<file path="src/rtl/memshare_alloc_sched_if.sv">
// memshare_alloc_sched_if: request, RFMU and grant signals of the memShare sequencer.
// Suffixes are from the scheduler's view; slave = scheduler, master = requester/RFMU side.
interface memshare_alloc_sched_if #(
    parameter int REQ_NUM = 4
);
    logic               rqst_valid_i;
    logic               rqst_ready_o;
    logic [REQ_NUM-1:0] rqst_pattern_i;
    logic               rfmu_shift_req_o;
    logic               rfmu_ack_i;
    logic               rfmu_isGtr_i;
    logic               pipeCycle_begin_o;
    logic               isGtr_o;
    logic               alloc_valid_o;
    logic [REQ_NUM-1:0] alloc_grant_o;
    logic               set_done_o;
    logic               rqst_err_o;

    modport slave (
        input  rqst_valid_i, rqst_pattern_i, rfmu_ack_i, rfmu_isGtr_i,
        output rqst_ready_o, rfmu_shift_req_o, pipeCycle_begin_o, isGtr_o,
        output alloc_valid_o, alloc_grant_o, set_done_o, rqst_err_o
    );

    modport master (
        output rqst_valid_i, rqst_pattern_i, rfmu_ack_i, rfmu_isGtr_i,
        input  rqst_ready_o, rfmu_shift_req_o, pipeCycle_begin_o, isGtr_o,
        input  alloc_valid_o, alloc_grant_o, set_done_o, rqst_err_o
    );
endinterface

</file>
<file path="src/rtl/memshare_alloc_sched.sv">
// memshare_alloc_sched: serialises a request pattern set into round-robin grants,
// one RFMU shift-generation handshake per grant.
// Ports: sys_clk, rst (async, active-high), bus (memshare_alloc_sched_if.slave):
//   rqst_valid_i/rqst_ready_o/rqst_pattern_i  - pattern set handshake
//   rfmu_shift_req_o/rfmu_ack_i/rfmu_isGtr_i   - RFMU shift generation
//   pipeCycle_begin_o, isGtr_o                 - skid buffer control
//   alloc_valid_o/alloc_grant_o, set_done_o, rqst_err_o
// Optional macro MEMSHARE_SCHED_TIMEOUT_EN adds an RFMU ack watchdog.
module memshare_alloc_sched #(
    parameter int MAX_ALLOC_SEQ_NUM = 2,
    parameter int REQ_NUM           = 4,
    parameter int TIMEOUT_CYC       = 16
) (
    input logic                   sys_clk,
    input logic                   rst,
    memshare_alloc_sched_if.slave bus
);
    localparam int PTR_W = $clog2(REQ_NUM);
    localparam int CNT_W = $clog2(REQ_NUM + 1);
    localparam int SEQ_W = $clog2(MAX_ALLOC_SEQ_NUM + 1);

    if (REQ_NUM < 2 || MAX_ALLOC_SEQ_NUM < 1 || TIMEOUT_CYC < 1) begin : g_cfg_chk
        $error("memshare_alloc_sched: illegal parameters");
    end

    typedef enum logic [1:0] {
        IDLE,
        SHIFT_GEN,
        ALLOC,
        DONE
    } state_t;

    state_t             state_q;
    logic [PTR_W-1:0]   rr_q;
    logic [REQ_NUM-1:0] mask_q;
    logic [SEQ_W-1:0]   seq_q;
    logic               ready_q;
    logic               shreq_q;
    logic               pcb_q;
    logic               gtr_q;
    logic               av_q;
    logic [REQ_NUM-1:0] grant_q;
    logic [PTR_W-1:0]   gidx_q;
    logic               done_q;
    logic               err_q;
`ifdef MEMSHARE_SCHED_TIMEOUT_EN
    localparam int WD_W = $clog2(TIMEOUT_CYC + 1);
    logic [WD_W-1:0]    wdog_q;
    logic [WD_W-1:0]    wdog_d;
    assign wdog_d = wdog_q + WD_W'(1);
`endif

    logic [CNT_W-1:0]   pcnt;
    logic               bad_set;
    logic [REQ_NUM-1:0] grant_d;
    logic [PTR_W-1:0]   gidx_d;
    logic [PTR_W-1:0]   idx;
    logic               found;
    logic [REQ_NUM-1:0] left_mask;

    always_comb begin
        pcnt = '0;
        for (int i = 0; i < REQ_NUM; i++) begin
            pcnt = pcnt + CNT_W'(bus.rqst_pattern_i[i]);
        end
    end

    assign bad_set = (pcnt == '0) || (int'(pcnt) > MAX_ALLOC_SEQ_NUM);

    // Cyclic first-one search starting at rr_q; PTR_W-bit add wraps.
    always_comb begin
        grant_d = '0;
        gidx_d  = '0;
        idx     = '0;
        found   = 1'b0;
        for (int i = 0; i < REQ_NUM; i++) begin
            idx = rr_q + PTR_W'(i);
            if (!found && mask_q[idx]) begin
                found        = 1'b1;
                gidx_d       = idx;
                grant_d[idx] = 1'b1;
            end
        end
    end

    assign left_mask = mask_q & ~grant_q;

    // Outputs are registered: each is set on the transition into the
    // state that owns it, so it lines up with state_q.
    always_ff @(posedge sys_clk or posedge rst) begin
        if (rst) begin
            state_q <= IDLE;
            rr_q    <= '0;
            mask_q  <= '0;
            seq_q   <= '0;
            ready_q <= 1'b1;
            shreq_q <= 1'b0;
            pcb_q   <= 1'b0;
            gtr_q   <= 1'b0;
            av_q    <= 1'b0;
            grant_q <= '0;
            gidx_q  <= '0;
            done_q  <= 1'b0;
            err_q   <= 1'b0;
`ifdef MEMSHARE_SCHED_TIMEOUT_EN
            wdog_q  <= '0;
`endif
        end else begin
            pcb_q   <= 1'b0;
            av_q    <= 1'b0;
            grant_q <= '0;
            done_q  <= 1'b0;
            err_q   <= 1'b0;
            unique case (state_q)
                IDLE: begin
                    if (bus.rqst_valid_i && ready_q) begin
                        if (bad_set) begin
                            err_q <= 1'b1;
                        end else begin
                            mask_q  <= bus.rqst_pattern_i;
                            seq_q   <= '0;
                            state_q <= SHIFT_GEN;
                            ready_q <= 1'b0;
                            shreq_q <= 1'b1;
                            pcb_q   <= 1'b1;
`ifdef MEMSHARE_SCHED_TIMEOUT_EN
                            wdog_q  <= '0;
`endif
                        end
                    end
                end
                SHIFT_GEN: begin
                    if (bus.rfmu_ack_i) begin
                        gtr_q   <= bus.rfmu_isGtr_i;
                        state_q <= ALLOC;
                        shreq_q <= 1'b0;
                        av_q    <= 1'b1;
                        grant_q <= grant_d;
                        gidx_q  <= gidx_d;
                    end
`ifdef MEMSHARE_SCHED_TIMEOUT_EN
                    // Abort after TIMEOUT_CYC ack-less cycles; rr_q untouched.
                    else if (wdog_d == WD_W'(TIMEOUT_CYC)) begin
                        state_q <= IDLE;
                        shreq_q <= 1'b0;
                        err_q   <= 1'b1;
                        ready_q <= 1'b1;
                        mask_q  <= '0;
                        wdog_q  <= '0;
                    end else begin
                        wdog_q  <= wdog_d;
                    end
`endif
                end
                ALLOC: begin
                    mask_q <= left_mask;
                    rr_q   <= gidx_q + PTR_W'(1);
                    seq_q  <= seq_q + SEQ_W'(1);
                    if (left_mask != '0) begin
                        state_q <= SHIFT_GEN;
                        shreq_q <= 1'b1;
`ifdef MEMSHARE_SCHED_TIMEOUT_EN
                        wdog_q  <= '0;
`endif
                    end else begin
                        state_q <= DONE;
                        done_q  <= 1'b1;
                    end
                end
                DONE: begin
                    state_q <= IDLE;
                    ready_q <= 1'b1;
                end
                default: state_q <= IDLE;
            endcase
        end
    end

    assign bus.rqst_ready_o      = ready_q;
    assign bus.rfmu_shift_req_o  = shreq_q;
    assign bus.pipeCycle_begin_o = pcb_q;
    assign bus.isGtr_o           = gtr_q;
    assign bus.alloc_valid_o     = av_q;
    assign bus.alloc_grant_o     = grant_q;
    assign bus.set_done_o        = done_q;
    assign bus.rqst_err_o        = err_q;
endmodule

</file>
<file path="src/flat_wrapper.sv">
// flat-port wrapper written by rule: the top's interface ports become plain ports
module memshare_alloc_sched_flat 
#(
    parameter int MAX_ALLOC_SEQ_NUM = 2,
    parameter int REQ_NUM           = 4,
    parameter int TIMEOUT_CYC       = 16
)
  (sys_clk, rst, bus_rqst_valid_i, bus_rqst_pattern_i, bus_rfmu_ack_i, bus_rfmu_isGtr_i, bus_rqst_ready_o, bus_rfmu_shift_req_o, bus_pipeCycle_begin_o, bus_isGtr_o, bus_alloc_valid_o, bus_alloc_grant_o, bus_set_done_o, bus_rqst_err_o);
  memshare_alloc_sched_if #(.REQ_NUM(REQ_NUM)) bus_i ();
  input logic sys_clk;
  input logic rst;
  input wire logic [$bits(bus_i.rqst_valid_i)-1:0] bus_rqst_valid_i;
  input wire logic [$bits(bus_i.rqst_pattern_i)-1:0] bus_rqst_pattern_i;
  input wire logic [$bits(bus_i.rfmu_ack_i)-1:0] bus_rfmu_ack_i;
  input wire logic [$bits(bus_i.rfmu_isGtr_i)-1:0] bus_rfmu_isGtr_i;
  output wire logic [$bits(bus_i.rqst_ready_o)-1:0] bus_rqst_ready_o;
  output wire logic [$bits(bus_i.rfmu_shift_req_o)-1:0] bus_rfmu_shift_req_o;
  output wire logic [$bits(bus_i.pipeCycle_begin_o)-1:0] bus_pipeCycle_begin_o;
  output wire logic [$bits(bus_i.isGtr_o)-1:0] bus_isGtr_o;
  output wire logic [$bits(bus_i.alloc_valid_o)-1:0] bus_alloc_valid_o;
  output wire logic [$bits(bus_i.alloc_grant_o)-1:0] bus_alloc_grant_o;
  output wire logic [$bits(bus_i.set_done_o)-1:0] bus_set_done_o;
  output wire logic [$bits(bus_i.rqst_err_o)-1:0] bus_rqst_err_o;
  assign bus_i.rqst_valid_i = bus_rqst_valid_i;
  assign bus_i.rqst_pattern_i = bus_rqst_pattern_i;
  assign bus_i.rfmu_ack_i = bus_rfmu_ack_i;
  assign bus_i.rfmu_isGtr_i = bus_rfmu_isGtr_i;
  assign bus_rqst_ready_o = bus_i.rqst_ready_o;
  assign bus_rfmu_shift_req_o = bus_i.rfmu_shift_req_o;
  assign bus_pipeCycle_begin_o = bus_i.pipeCycle_begin_o;
  assign bus_isGtr_o = bus_i.isGtr_o;
  assign bus_alloc_valid_o = bus_i.alloc_valid_o;
  assign bus_alloc_grant_o = bus_i.alloc_grant_o;
  assign bus_set_done_o = bus_i.set_done_o;
  assign bus_rqst_err_o = bus_i.rqst_err_o;
  memshare_alloc_sched #(.MAX_ALLOC_SEQ_NUM(MAX_ALLOC_SEQ_NUM), .REQ_NUM(REQ_NUM), .TIMEOUT_CYC(TIMEOUT_CYC)) u_core (.sys_clk(sys_clk), .rst(rst), .bus(bus_i));
endmodule
</file>
<file path="config.mk">
export PLATFORM = ihp-sg13g2
export DESIGN_NAME = memshare_alloc_sched_flat
export DESIGN_NICKNAME = d
export VERILOG_FILES = /design/src/rtl/memshare_alloc_sched_if.sv /design/src/rtl/memshare_alloc_sched.sv /design/src/flat_wrapper.sv
export SDC_FILE = /design/constraint.sdc
export NUM_CORES = 1
export LEC_CHECK = 0
export BUFFER_PORTS_ARGS = -buffer_cell sg13g2_buf_4
export CELL_PAD_IN_SITES_DETAIL_PLACEMENT = 1
export CELL_PAD_IN_SITES_GLOBAL_PLACEMENT = 1
export CORE_ASPECT_RATIO = 1.4
export CORE_UTILIZATION = 25
export CTS_CLUSTER_SIZE = 5
export DETAILED_ROUTE_END_ITERATION = 6
export PLACE_DENSITY = 0.5
export SKIP_LAST_GASP = 1
export SLEW_MARGIN = 15
export SYNTH_ARGS = -nofsm -noshare
export SYNTH_HDL_FRONTEND = slang
export SYNTH_SLANG_ARGS = --single-unit
</file>
<file path="constraint.sdc">
create_clock -name sys_clk -period 1.64 [get_ports sys_clk]
set_clock_uncertainty 0.1 [all_clocks]
set_input_delay 0.328 -clock sys_clk [delete_from_list [all_inputs] [get_ports sys_clk]]
set_output_delay 0.328 -clock sys_clk [all_outputs]
set_load 0.005 [all_outputs]
</file>
* Word-level counts from Yosys, hierarchy flattened
Index checks and enable logic that the tools add are counted.
** Word-level totals
- Register bits after elaboration :: 21
- Bits in latches :: 0
- Memory bits (writable) :: 0
- Bits in read-only memories :: 0
- Input bits :: 9
- Output and inout bits :: 11
- Word-level logic and storage cells :: 118
- Memories kept :: 0
** Operators by class
- $add $sub $neg :: 7
- Multiply operators :: 0
- Div/mod/pow operators :: 0
- Magnitude comparators :: 9
- Eq/ne operators :: 7
- Shift operators :: 0
- Mux-type cells :: 55
- Bitwise gates (word level) :: 5
- Reductions and logical operators :: 23
** Operators with widths (count)
- two-way mux 4 bit :: 8
- two-way mux 1 bit :: 27
- two-way mux 2 bit :: 8
- less-than comparator 2 x 3 -> 1 bit, second input constant :: 4
- OR 4 bit :: 3
- AND reduction 3 bit :: 3
- binary-select mux 1 bit (select 2 bit) :: 4
- demux 1 bit (select 2 bit) :: 4
- >= comparator 2 x 1 -> 1 bit, second input constant :: 4
- logical AND 1 bit :: 8
- case mux 2 bit (4 select lines) :: 1
- case mux 4 bit (2 select lines) :: 1
- adder 3 x 1 -> 3 bit :: 2
- AND reduction 5 bit :: 1
- adder 2 x 1 -> 2 bit, second input constant :: 2
- adder 2 bit, second input constant :: 2
- bitwise AND 4 bit :: 1
- == test 2 bit, second input constant :: 2
- != test 2 x 1 -> 1 bit, second input constant :: 2
- != test 2 bit, second input constant :: 2
- inverter 4 bit :: 1
- nonzero test 2 bit :: 2
- nonzero test 4 bit :: 1
- greater-than comparator 3 x 2 -> 1 bit, second input constant :: 1
- other kinds (10) :: 12

* Logic depth before layout (Yosys ltp)
Gate-level depths: netlist (run 1).
- Word-level depth :: 14
- Gate-level depth with buffers :: 5
- Depth with buffers taken out :: 5

* Least setup slack after synthesis (run 1)
Ideal clock, no wire load.
- Path type :: input to register
- Start point :: input port bus_rqst_pattern_i[3]
- End point :: register u_core.mask_q[0]
- Setup time :: 122 ps
- Arrival time :: 902 ps
- Data required time :: 1418 ps
- Setup slack :: 516 ps
- Stages :: 5
- Buffers on the path :: 1
- Cells stage by stage :: o21ai_1 a21o_2 and4_1 buf_8 mux2_1
** On the way
- Cells in the longest elaborated chain, start to end :: 5
** Ends and longest elaborated chain
- start: declaration :: line flat_wrapper.sv:13 : input wire logic [$bits(bus_i.rqst_pattern_i)-1:0] bus_rqst_pattern_i;
- adder 3 x 1 -> 3 bit * :: line memshare_alloc_sched.sv:64 : pcnt = pcnt + CNT_W'(bus.rqst_pattern_i[i]);
- greater-than comparator 3 x 2 -> 1 bit or logical NOT 3 bit (tied branches) :: line memshare_alloc_sched.sv:68 : assign bad_set = (pcnt == '0) || (int'(pcnt) > MAX_ALLOC_SEQ_NUM);
- logical OR 1 bit * :: line memshare_alloc_sched.sv:68
- != test 2 bit (no source line) *
- AND reduction 3 bit (no source line) *
- end signal: assignment :: line memshare_alloc_sched.sv:120 : mask_q <= bus.rqst_pattern_i;
- end signal: assignment :: line memshare_alloc_sched.sv:156 : mask_q <= left_mask;
- end: declaration :: line memshare_alloc_sched.sv:35 : logic [REQ_NUM-1:0] mask_q;
Mark *: on every way between the ends. The rest lies on a longest branch, timed or not.
A chain may end at the register's enable or synchronous reset.

* Worst setup path in the final report (run 1)
- Start point :: register u_core.state_q[0]
- End point :: register u_core.gidx_q[1]
** On the way
- Cells in the longest elaborated chain, start to end :: 2
** Ends and longest elaborated chain
- start: declaration :: line memshare_alloc_sched.sv:33 : state_t state_q;
- start signal: assignment :: line memshare_alloc_sched.sv:92 : state_q <= IDLE;
- start signal: assignment :: line memshare_alloc_sched.sv:122 : state_q <= SHIFT_GEN;
- start signal: assignment :: line memshare_alloc_sched.sv:135 : state_q <= ALLOC;
- == test 2 x 1 -> 1 bit :: line memshare_alloc_sched.sv:114 : unique case (state_q)
- AND reduction 2 bit (no source line)
- end signal: assignment :: line memshare_alloc_sched.sv:139 : gidx_q <= gidx_d;
- end: declaration :: line memshare_alloc_sched.sv:43 : logic [PTR_W-1:0] gidx_q;
No other way between the ends.

==> results.yml, run 1 <==
placed_design:
  port_buffers: 19
  place.gp.congestion: 0.488
  placed_area_um2: 2200
  dp_cells: 134
  dpl.hpwl_um: 3220
  pre_cts_slack_ns: 0.369
clocking:
  clockRootBuffer: "buf_4"
  cts_resized: 0
  cts.sinks: 21
  insertion_delay_ns: 0.19
  h-tree-depth: 2
  path_clk_slew_ns: 0.04
  numCtsBuffers: 5
  holdBufCountCts: 0
  cts_buffer_depth: 2
  postCtsSetupBuffers: 0
  cts_tree: "done"
floorplanning:
  core_area_um2: 7500
  n_tap_cell: 0
  io_pins: 20
  rows: 27
  start_util_pct: 25.7
  die_width_um: 109
  die_area_um2: 15100
  dieHeight_um: 139
critical_path:
  worstPathRequired_ns: 1.61
  critPathCaptureType: "flip-flop"
  cp-start-kind: "flip-flop"
  rr_worst_depth: 5
  crit_path_max_fanout: 8
  arrival_ns: 1.12
  criticalPathCategory: "flip-flop to flip-flop"
routing:
  drt_wl_total_um: 3900
  ant_nets: 0
  via_per_inst: 6.35
  first_pass_iters: 4
  route.detailed.drc: 0
  wl_per_cell_um: 27.5
  wl_metal3_um: 1370
  topRoutingLayerUsed: "Metal5"
  drt-metal2-wl_um: 2480
  drt_iter0_drc: 52
  wl_metal4_um: 46
  vias: 901
synth:
  ys_ff_latch: 21
  synth_compound_area_share_pct: 19.3
  synth_cell_types: 27
  synth.cell_area_um2: 1920
  syn_inst: 112
  synth_xor_area_share_pct: 0.755
  synth.area.top_cells: "dfrbpq_1 (53%), o21ai_1 (6.1%), a21oi_1 (4.7%)"
  syn-num-nets: 121
  seq_area_frac_synth_pct: 53.5
  yosys.area_share.simple_pct: 16.5
  syn_avg_cell_area_um2: 17.2
  muxShareOfSynthArea_pct: 4.72
  synth_comb_area_leader: "compound AO/OA/AOI/OAI gates"
  synth_warnings: 1
  yosysTopAreaCellShare_pct: 53.5
  yosysTopAreaCell: "dfrbpq_1"
  synth_ff_type: "dfrbpq_1"
cells_and_area:
  post-route-util_pct: 30.6
  syn_to_final_growth_pct: 19.2
  fin_area_um2: 2290
  drive_above_1_share_pct: 21.8
  nFillCells: 553
  fin_nets: 150
  final_common_cell: "buf_4"
  antenna_cells: 0
  final_cell_mix: "buf_4 (24), dfrbpq_1 (21), inv_1 (14)"
  stdcell_count: 142
global_routing:
  grt-ovfl-total: 0
  grt_start_max_net_pins: 9
  track_usage_pct: 3.91
  antenna_found_initial: 0
  grt_pass1_vias: 966
  grt_first_pass_wirelength_um: 6420
sta:
  finalHoldViolations: 0
  clock.fmax_mhz: 875
  grt_setup_unrepaired: "false"
  timing.final.crit_share_pct: 69.7
  maxSlewHeadroom_pct: 90.6
  worstMarginPinSlew_ns: 0.235
  fin_tns_setup_ns: 0
  setup_viol: 0
  drv_fanout: 0
  setup_ws_ns: 0.497
  hold_slack_ns: 0.222
  min_period_ns: 1.14
  drv_slew: 0
power_and_ir_drop:
  power_density_nw_per_um2: 831
  irDropWorstVdd_mv: 5.13
  totalPowerFinal_mw: 1.90
  cellLeakagePower_nw: 322
worst_hold_path:
  hold-path-cell-count: 3
  hold_path.class: "input pin to flip-flop"
job:
  drv_cap: 0
outcome:
  status: "completed"
-- where the power goes --
part           switching [mW]  internal, mW
sequential              0.133         0.949
combinational           0.303         0.287
clock                   0.113         0.118
-- cells in the mapped netlist (2+ instances only) --
master,instances
a21o_1,4
a21oi_1,10
a221oi_1,2
a22oi_1,5
dfrbpq_1,21
inv_1,11
mux2_1,5
nand2_1,5
nand2b_1,5
nor2_1,10
nor2b_1,3
nor3_1,4
o21ai_1,13
-- routing by layer --
layer / vias to the layer above / GRT usage, %
Metal3: 10 / 4.96
Metal2: 423 / 11.6
Metal5: - / 0
Metal4: 2 / 0
Metal1: 466 / -
-- registers in the layout (all words and copies together) (netlist names) --
signal	flops
u_core.bus.rqst_ready_o	1
u_core.bus.rfmu_shift_req_o	1
u_core.bus.rqst_err_o	1
u_core.bus.set_done_o	1
u_core.bus.isGtr_o	1
u_core.state_q	2
u_core.bus.pipeCycle_begin_o	1
u_core.bus.alloc_grant_o	4
u_core.rr_q	2
u_core.bus.alloc_valid_o	1
u_core.mask_q	4
u_core.gidx_q	2
-- layout make-up --
| cell class | count | area [um2] | area share (%) |
|---|---|---|---|
| inverters | 12 | 67.1 | 2.93 |
| repair buffers | 24 | 312 | 13.6 |
| multi-input cells | 77 | 795 | 34.7 |
| flip-flops and latches | 21 | 1030 | 44.9 |
| clock inverters | 3 | 16.3 | 0.713 |
| clock buffers | 5 | 72.6 | 3.17 |
-- cells by family after synthesis --
kind of cell              Yosys count
AOI/OAI and AO/OA                  36
and+or+nand+nor                    35
DFF                                21
buffers and inverters              14
muxes                               5
xor gates and xnor gates            1
-- critical path, stage by stage (launching register included) --
cell,delay (ns)
dfrbpq_1,0.26
nor2b_1,0.18
nand2_2,0.08
buf_1,0.16
a221oi_1,0.14
a21o_1,0.11
-- worst paths after layout --
check / startpoint / end / slack (ns)
worst min register to register: u_core.gidx_q[0] / u_core.rr_q[0] / 0.22
worst min-delay path: bus_rfmu_ack_i / u_core.bus.alloc_valid_o / 0.22
worst max register to register: u_core.state_q[0] / u_core.gidx_q[1] / 0.50
min in group asynchronous: rst / u_core.bus.alloc_grant_o[0] / 0.29
max in group asynchronous: rst / u_core.bus.alloc_grant_o[2] / 0.88
worst max-delay path: u_core.state_q[0] / u_core.gidx_q[1] / 0.50
No activity file was read; power rests on OpenSTA's default activity.
==> run 2: changes to the inputs <==
==> constraint.sdc (replaced) <==
create_clock -name sys_clk -period 1.2 [get_ports sys_clk]
set_clock_uncertainty 0.1 [all_clocks]
set_input_delay 0.24 -clock sys_clk [delete_from_list [all_inputs] [get_ports sys_clk]]
set_output_delay 0.24 -clock sys_clk [all_outputs]
set_load 0.005 [all_outputs]
==> run 2 against run 1 <==
Against the previous run: sequential share of layout area is 1.7 points lower; hold slack worse by 0.086 ns; global-route usage is 0.28 points higher; largest cell class unchanged.
==> results.yml, run 2 (synthesis gave the netlist of run 1 again) <==
clocking:
  cts_buffer_depth: 2
  holdBufCountCts: 0
  insertion_delay_ns: 0.19
  path_clk_slew_ns: 0.04
  numCtsBuffers: 5
  cts.sinks: 21
  postCtsSetupBuffers: 0
  clockRootBuffer: "buf_4"
  h-tree-depth: 2
  cts_resized: 0
  cts_tree: "done"
routing:
  via_per_inst: 6.08
  vias: 912
  wl_per_cell_um: 27.4
  drt-metal2-wl_um: 2630
  drt_iter0_drc: 50
  ant_nets: 0
  wl_metal3_um: 1450
  drt_wl_total_um: 4110
  wl_metal4_um: 26
  route.detailed.drc: 0
  first_pass_iters: 4
power_and_ir_drop:
  power_density_nw_per_um2: 1120
  pwr-share-clk_pct: 12.1
  totalPowerFinal_mw: 2.67
  p_int_mw: 1.89
  cellLeakagePower_nw: 319
  combPwrFrac_pct: 32.2
  power_switching_uw: 776
  netSwitchingFraction_pct: 29.1
  irDropWorstVdd_mv: 6.63
  pwr-share-seq_pct: 55.8
global_routing:
  antenna_found_initial: 0
  grt_start_max_net_pins: 9
  grt_first_pass_wirelength_um: 6790
  grt-ovfl-total: 0
  grt_pass1_vias: 967
  track_usage_pct: 4.20
worst_hold_path:
  hold-path-cell-count: 3
  hold_path.class: "input pin to flip-flop"
sta:
  worstMarginPinSlew_ns: 0.234
  drv_slew: 0
  drv_fanout: 0
  timing.final.crit_share_pct: 86.9
  hold_slack_ns: 0.135
  maxSlewHeadroom_pct: 90.7
  grt_setup_unrepaired: "false"
  finalHoldViolations: 0
  setup_viol: 0
  clock.fmax_mhz: 959
  fin_tns_setup_ns: 0
  min_period_ns: 1.04
placed_design:
  placed_area_um2: 2300
  place.gp.congestion: 0.485
  port_buffers: 19
  dpl.hpwl_um: 3380
floorplanning:
  dieHeight_um: 139
  io_pins: 20
  die_area_um2: 15100
  core_area_um2: 7500
  start_util_pct: 25.7
  die_width_um: 109
  rows: 27
  n_tap_cell: 0
cells_and_area:
  fin_nets: 158
  post-route-util_pct: 31.8
  fin_area_um2: 2380
  drive_above_1_share_pct: 22.7
  final_common_cell: "buf_4"
  final_cell_mix: "buf_4 (24), dfrbpq_1 (21), inv_1 (14)"
  antenna_cells: 0
  syn_to_final_growth_pct: 24.0
outcome:
  status: "completed"
critical_path:
  rr_worst_depth: 3
  cp-start-kind: "flip-flop"
  worstPathRequired_ns: 1.17
  criticalPathCategory: "flip-flop to flip-flop"
  critPathCaptureType: "flip-flop"
  crit_path_max_fanout: 6
  arrival_ns: 1.01
job:
  drv_cap: 0
-- run 2: power by group through the flow --
| stage | logic, mW | clock network (mW) | registers [mW] |
|---|---|---|---|
| final | 0.857 | 0.322 | 1.49 |
| after global routing | 0.984 | 0.365 | 1.52 |
| after CTS | 0.873 | 0.332 | 1.49 |
| after detailed placement | 0.869 | 0 | 1.50 |
| after global placement | 0.850 | 0 | 1.49 |
| after floorplan | 0.553 | 0 | 1.43 |
-- run 2: layout make-up --
type / instances / area [um2]
timing repair buffer: 32 / 405
inverter: 12 / 67.1
fill: 544 / 5110
clock buffer: 5 / 72.6
sequential: 21 / 1030
multi-input combinational: 77 / 795
clock inverter: 3 / 16.3
-- run 2: metal layers --
metal   up-vias  track usage, %  part of all wire [%]
Metal5        -               0                     0
Metal4        0               0                  0.63
Metal3        6            5.18                    35
Metal2      421            12.7                    64
Metal1      485               -                     -
-- run 2: critical path: stages (launching register included) --
cell and delay, ns:
dfrbpq_1 0.23, nor2_1 0.12, and4_1 0.28, mux2_1 0.19
-- run 2: path summary, 6_finish.rpt --
check                                  startpoint                          end  slack (ns)
worst min-delay path               bus_rfmu_ack_i            u_core.state_q[1]        0.14
min in group asynchronous                     rst  u_core.bus.rfmu_shift_req_o        0.26
worst max-delay path            u_core.state_q[1]             u_core.mask_q[2]        0.16
worst max register to register  u_core.state_q[1]             u_core.mask_q[2]        0.16
max in group asynchronous                     rst               u_core.rr_q[1]        0.51
worst min register to register   u_core.gidx_q[0]               u_core.rr_q[0]        0.22
-- run 2: per-stage QoR --
stage / setup slack (ns) / cells
after global routing: 0.0156 / 150
final: 0.157 / 150
after CTS: 0.114 / 150
after floorplan: 0.164 / 112
after global placement: 0.0280 / 142
after detailed placement: 0.0248 / 142
==> run 3: changes to the inputs <==
--- a/config.mk
+++ b/config.mk
@@ -10,9 +10,9 @@
 export CELL_PAD_IN_SITES_GLOBAL_PLACEMENT = 1
 export CORE_ASPECT_RATIO = 1.4
 export CORE_UTILIZATION = 25
-export CTS_CLUSTER_SIZE = 5
 export DETAILED_ROUTE_END_ITERATION = 6
-export PLACE_DENSITY = 0.5
+export GPL_TIMING_DRIVEN = 0
+export PLACE_DENSITY = 0.49
 export SKIP_LAST_GASP = 1
 export SLEW_MARGIN = 15
 export SYNTH_ARGS = -nofsm -noshare
==> run 3 against run 2 <==
Against the previous run: via count shrank 3.1%; clock power rose by 3%; final cell count shrank 3.3%; hold slack better by 0.0075 ns; final area decreased by 1.8%; register-to-register slack lost 0.06 ns; non-clock buffer count decreased by 5; die area did not move; wire length is 1.3% higher; power decreased by 0.72%; critical path type unchanged; largest cell class unchanged; largest power group unchanged.
==> results.yml, run 3 (synthesis gave the netlist of run 1 again) <==
floorplanning:
  io_pins: 20
  die_area_um2: 15100
  die_width_um: 109
  n_tap_cell: 0
  core_area_um2: 7500
  start_util_pct: 25.7
  dieHeight_um: 139
  rows: 27
global_routing:
  grt_first_pass_wirelength_um: 6850
  grt_pass1_vias: 997
  grt_start_max_net_pins: 9
  track_usage_pct: 4.26
  antenna_found_initial: 0
  grt-ovfl-total: 0
outcome:
  status: "completed"
sta:
  clock.fmax_mhz: 903
  fin_tns_setup_ns: 0
  finalHoldViolations: 0
  maxSlewHeadroom_pct: 89.9
  setup_viol: 0
  drv_slew: 0
  setup_ws_ns: 0.0930
  drv_fanout: 0
  min_period_ns: 1.11
  worstMarginPinSlew_ns: 0.254
  grt_setup_unrepaired: "false"
  timing.final.crit_share_pct: 92.2
clocking:
  postCtsSetupBuffers: 0
  h-tree-depth: 2
  insertion_delay_ns: 0.19
  cts_resized: 0
  path_clk_slew_ns: 0.05
  numCtsBuffers: 5
  clockRootBuffer: "buf_4"
  holdBufCountCts: 0
  cts_buffer_depth: 2
  cts.sinks: 21
  cts_tree: "done"
cells_and_area:
  fin_nets: 153
  antenna_cells: 0
  syn_to_final_growth_pct: 21.7
  final_common_cell: "buf_4"
  nFillCells: 551
  drive_above_1_share_pct: 24.1
  fin_area_um2: 2340
  final_cell_mix: "buf_4 (24), dfrbpq_1 (21), inv_1 (14)"
routing:
  wl_metal3_um: 1630
  wl_metal4_um: 40
  ant_nets: 0
  drt-metal2-wl_um: 2490
  drt_iter0_drc: 29
  first_pass_iters: 4
  via_per_inst: 6.10
  drt_wl_total_um: 4160
  vias: 884
  wl_per_cell_um: 28.7
  route.detailed.drc: 0
worst_hold_path:
  hold_start: "bus_rfmu_isGtr_i"
  hold_path.class: "input pin to flip-flop"
power_and_ir_drop:
  irDropWorstVdd_mv: 5.59
  combPwrFrac_pct: 31.6
  cellLeakagePower_nw: 320
  netSwitchingFraction_pct: 29.2
  pwr-share-clk_pct: 12.5
  p_int_mw: 1.87
  power_switching_uw: 773
  pwr-share-seq_pct: 55.8
  power_density_nw_per_um2: 1130
  totalPowerFinal_mw: 2.65
critical_path:
  crit_path_max_fanout: 8
  arrival_ns: 1.08
  worstPathRequired_ns: 1.17
  r2r-start: "u_core.state_q[0]"
  cp-start-kind: "flip-flop"
  critPathCaptureType: "flip-flop"
  criticalPathCategory: "flip-flop to flip-flop"
  crit_start: "u_core.state_q[0]"
placed_design:
  port_buffers: 19
  placed_area_um2: 2240
  pre_cts_slack_ns: 0.00970
  place.gp.congestion: 0.471
  dpl.hpwl_um: 3290
job:
  drv_cap: 0
run 3: final timing paths:
kind                       cells past startpoint  slack (ns)                  to
max                                            5        0.09  u_core.bus.isGtr_o
min                                            2        0.14  u_core.bus.isGtr_o
max reg2reg                                    5        0.09  u_core.bus.isGtr_o
min reg2reg                                    1        0.22      u_core.rr_q[0]
max in group asynchronous                      4        0.39    u_core.mask_q[2]
min in group asynchronous                      3        0.29      u_core.rr_q[1]
run 3: metrics by stage:
| stage | hold WS (ns) | instances | util, % |
|---|---|---|---|
| 4_1_cts | 0.135 | 145 | 31.1 |
| 3_3_place_gp | 0.210 | 131 | 29.3 |
| 6_report | 0.143 | 145 | 31.2 |
| 3_5_place_dp | 0.212 | 137 | 29.9 |
| 5_1_grt | 0.124 | 145 | 31.2 |
| 2_1_floorplan | 0.182 | 112 | - |
run 3: metal layers:
| layer | up-vias | global-route usage [%] | part of all wire (%) |
|---|---|---|---|
| Metal5 | - | 0 | 0 |
| Metal3 | 6 | 5.97 | 39 |
| Metal2 | 402 | 11.9 | 60 |
| Metal1 | 476 | - | - |
| Metal4 | 0 | 0 | 0.96 |
run 3: cell type report:
type                       instances  area (um2)  area share, %
clock buffer                       5        72.6           3.10
multi-input combinational         77         802           34.3
sequential                        21        1030           44.0
timing repair buffer              25         321           13.7
clock inverter                     3        16.3          0.698
inverter                          12        67.1           2.87
buffer                             2        32.7           1.40
run 3: power groups by stage:
stage               Clock, mW  Combinational, mW  Sequential (mW)
floorplan                   0              0.553             1.43
global placement            0              0.806             1.49
detailed placement          0              0.837             1.49
CTS                     0.345              0.840             1.48
global route            0.377              0.946             1.51
finish                  0.332              0.837             1.48
run 3: worst max-delay path, cell delays in order (launching register included):
cell	delay (ns)
dfrbpq_1	0.26
nor2b_1	0.17
nand2_2	0.08
buf_2	0.14
inv_2	0.07
mux2_1	0.16
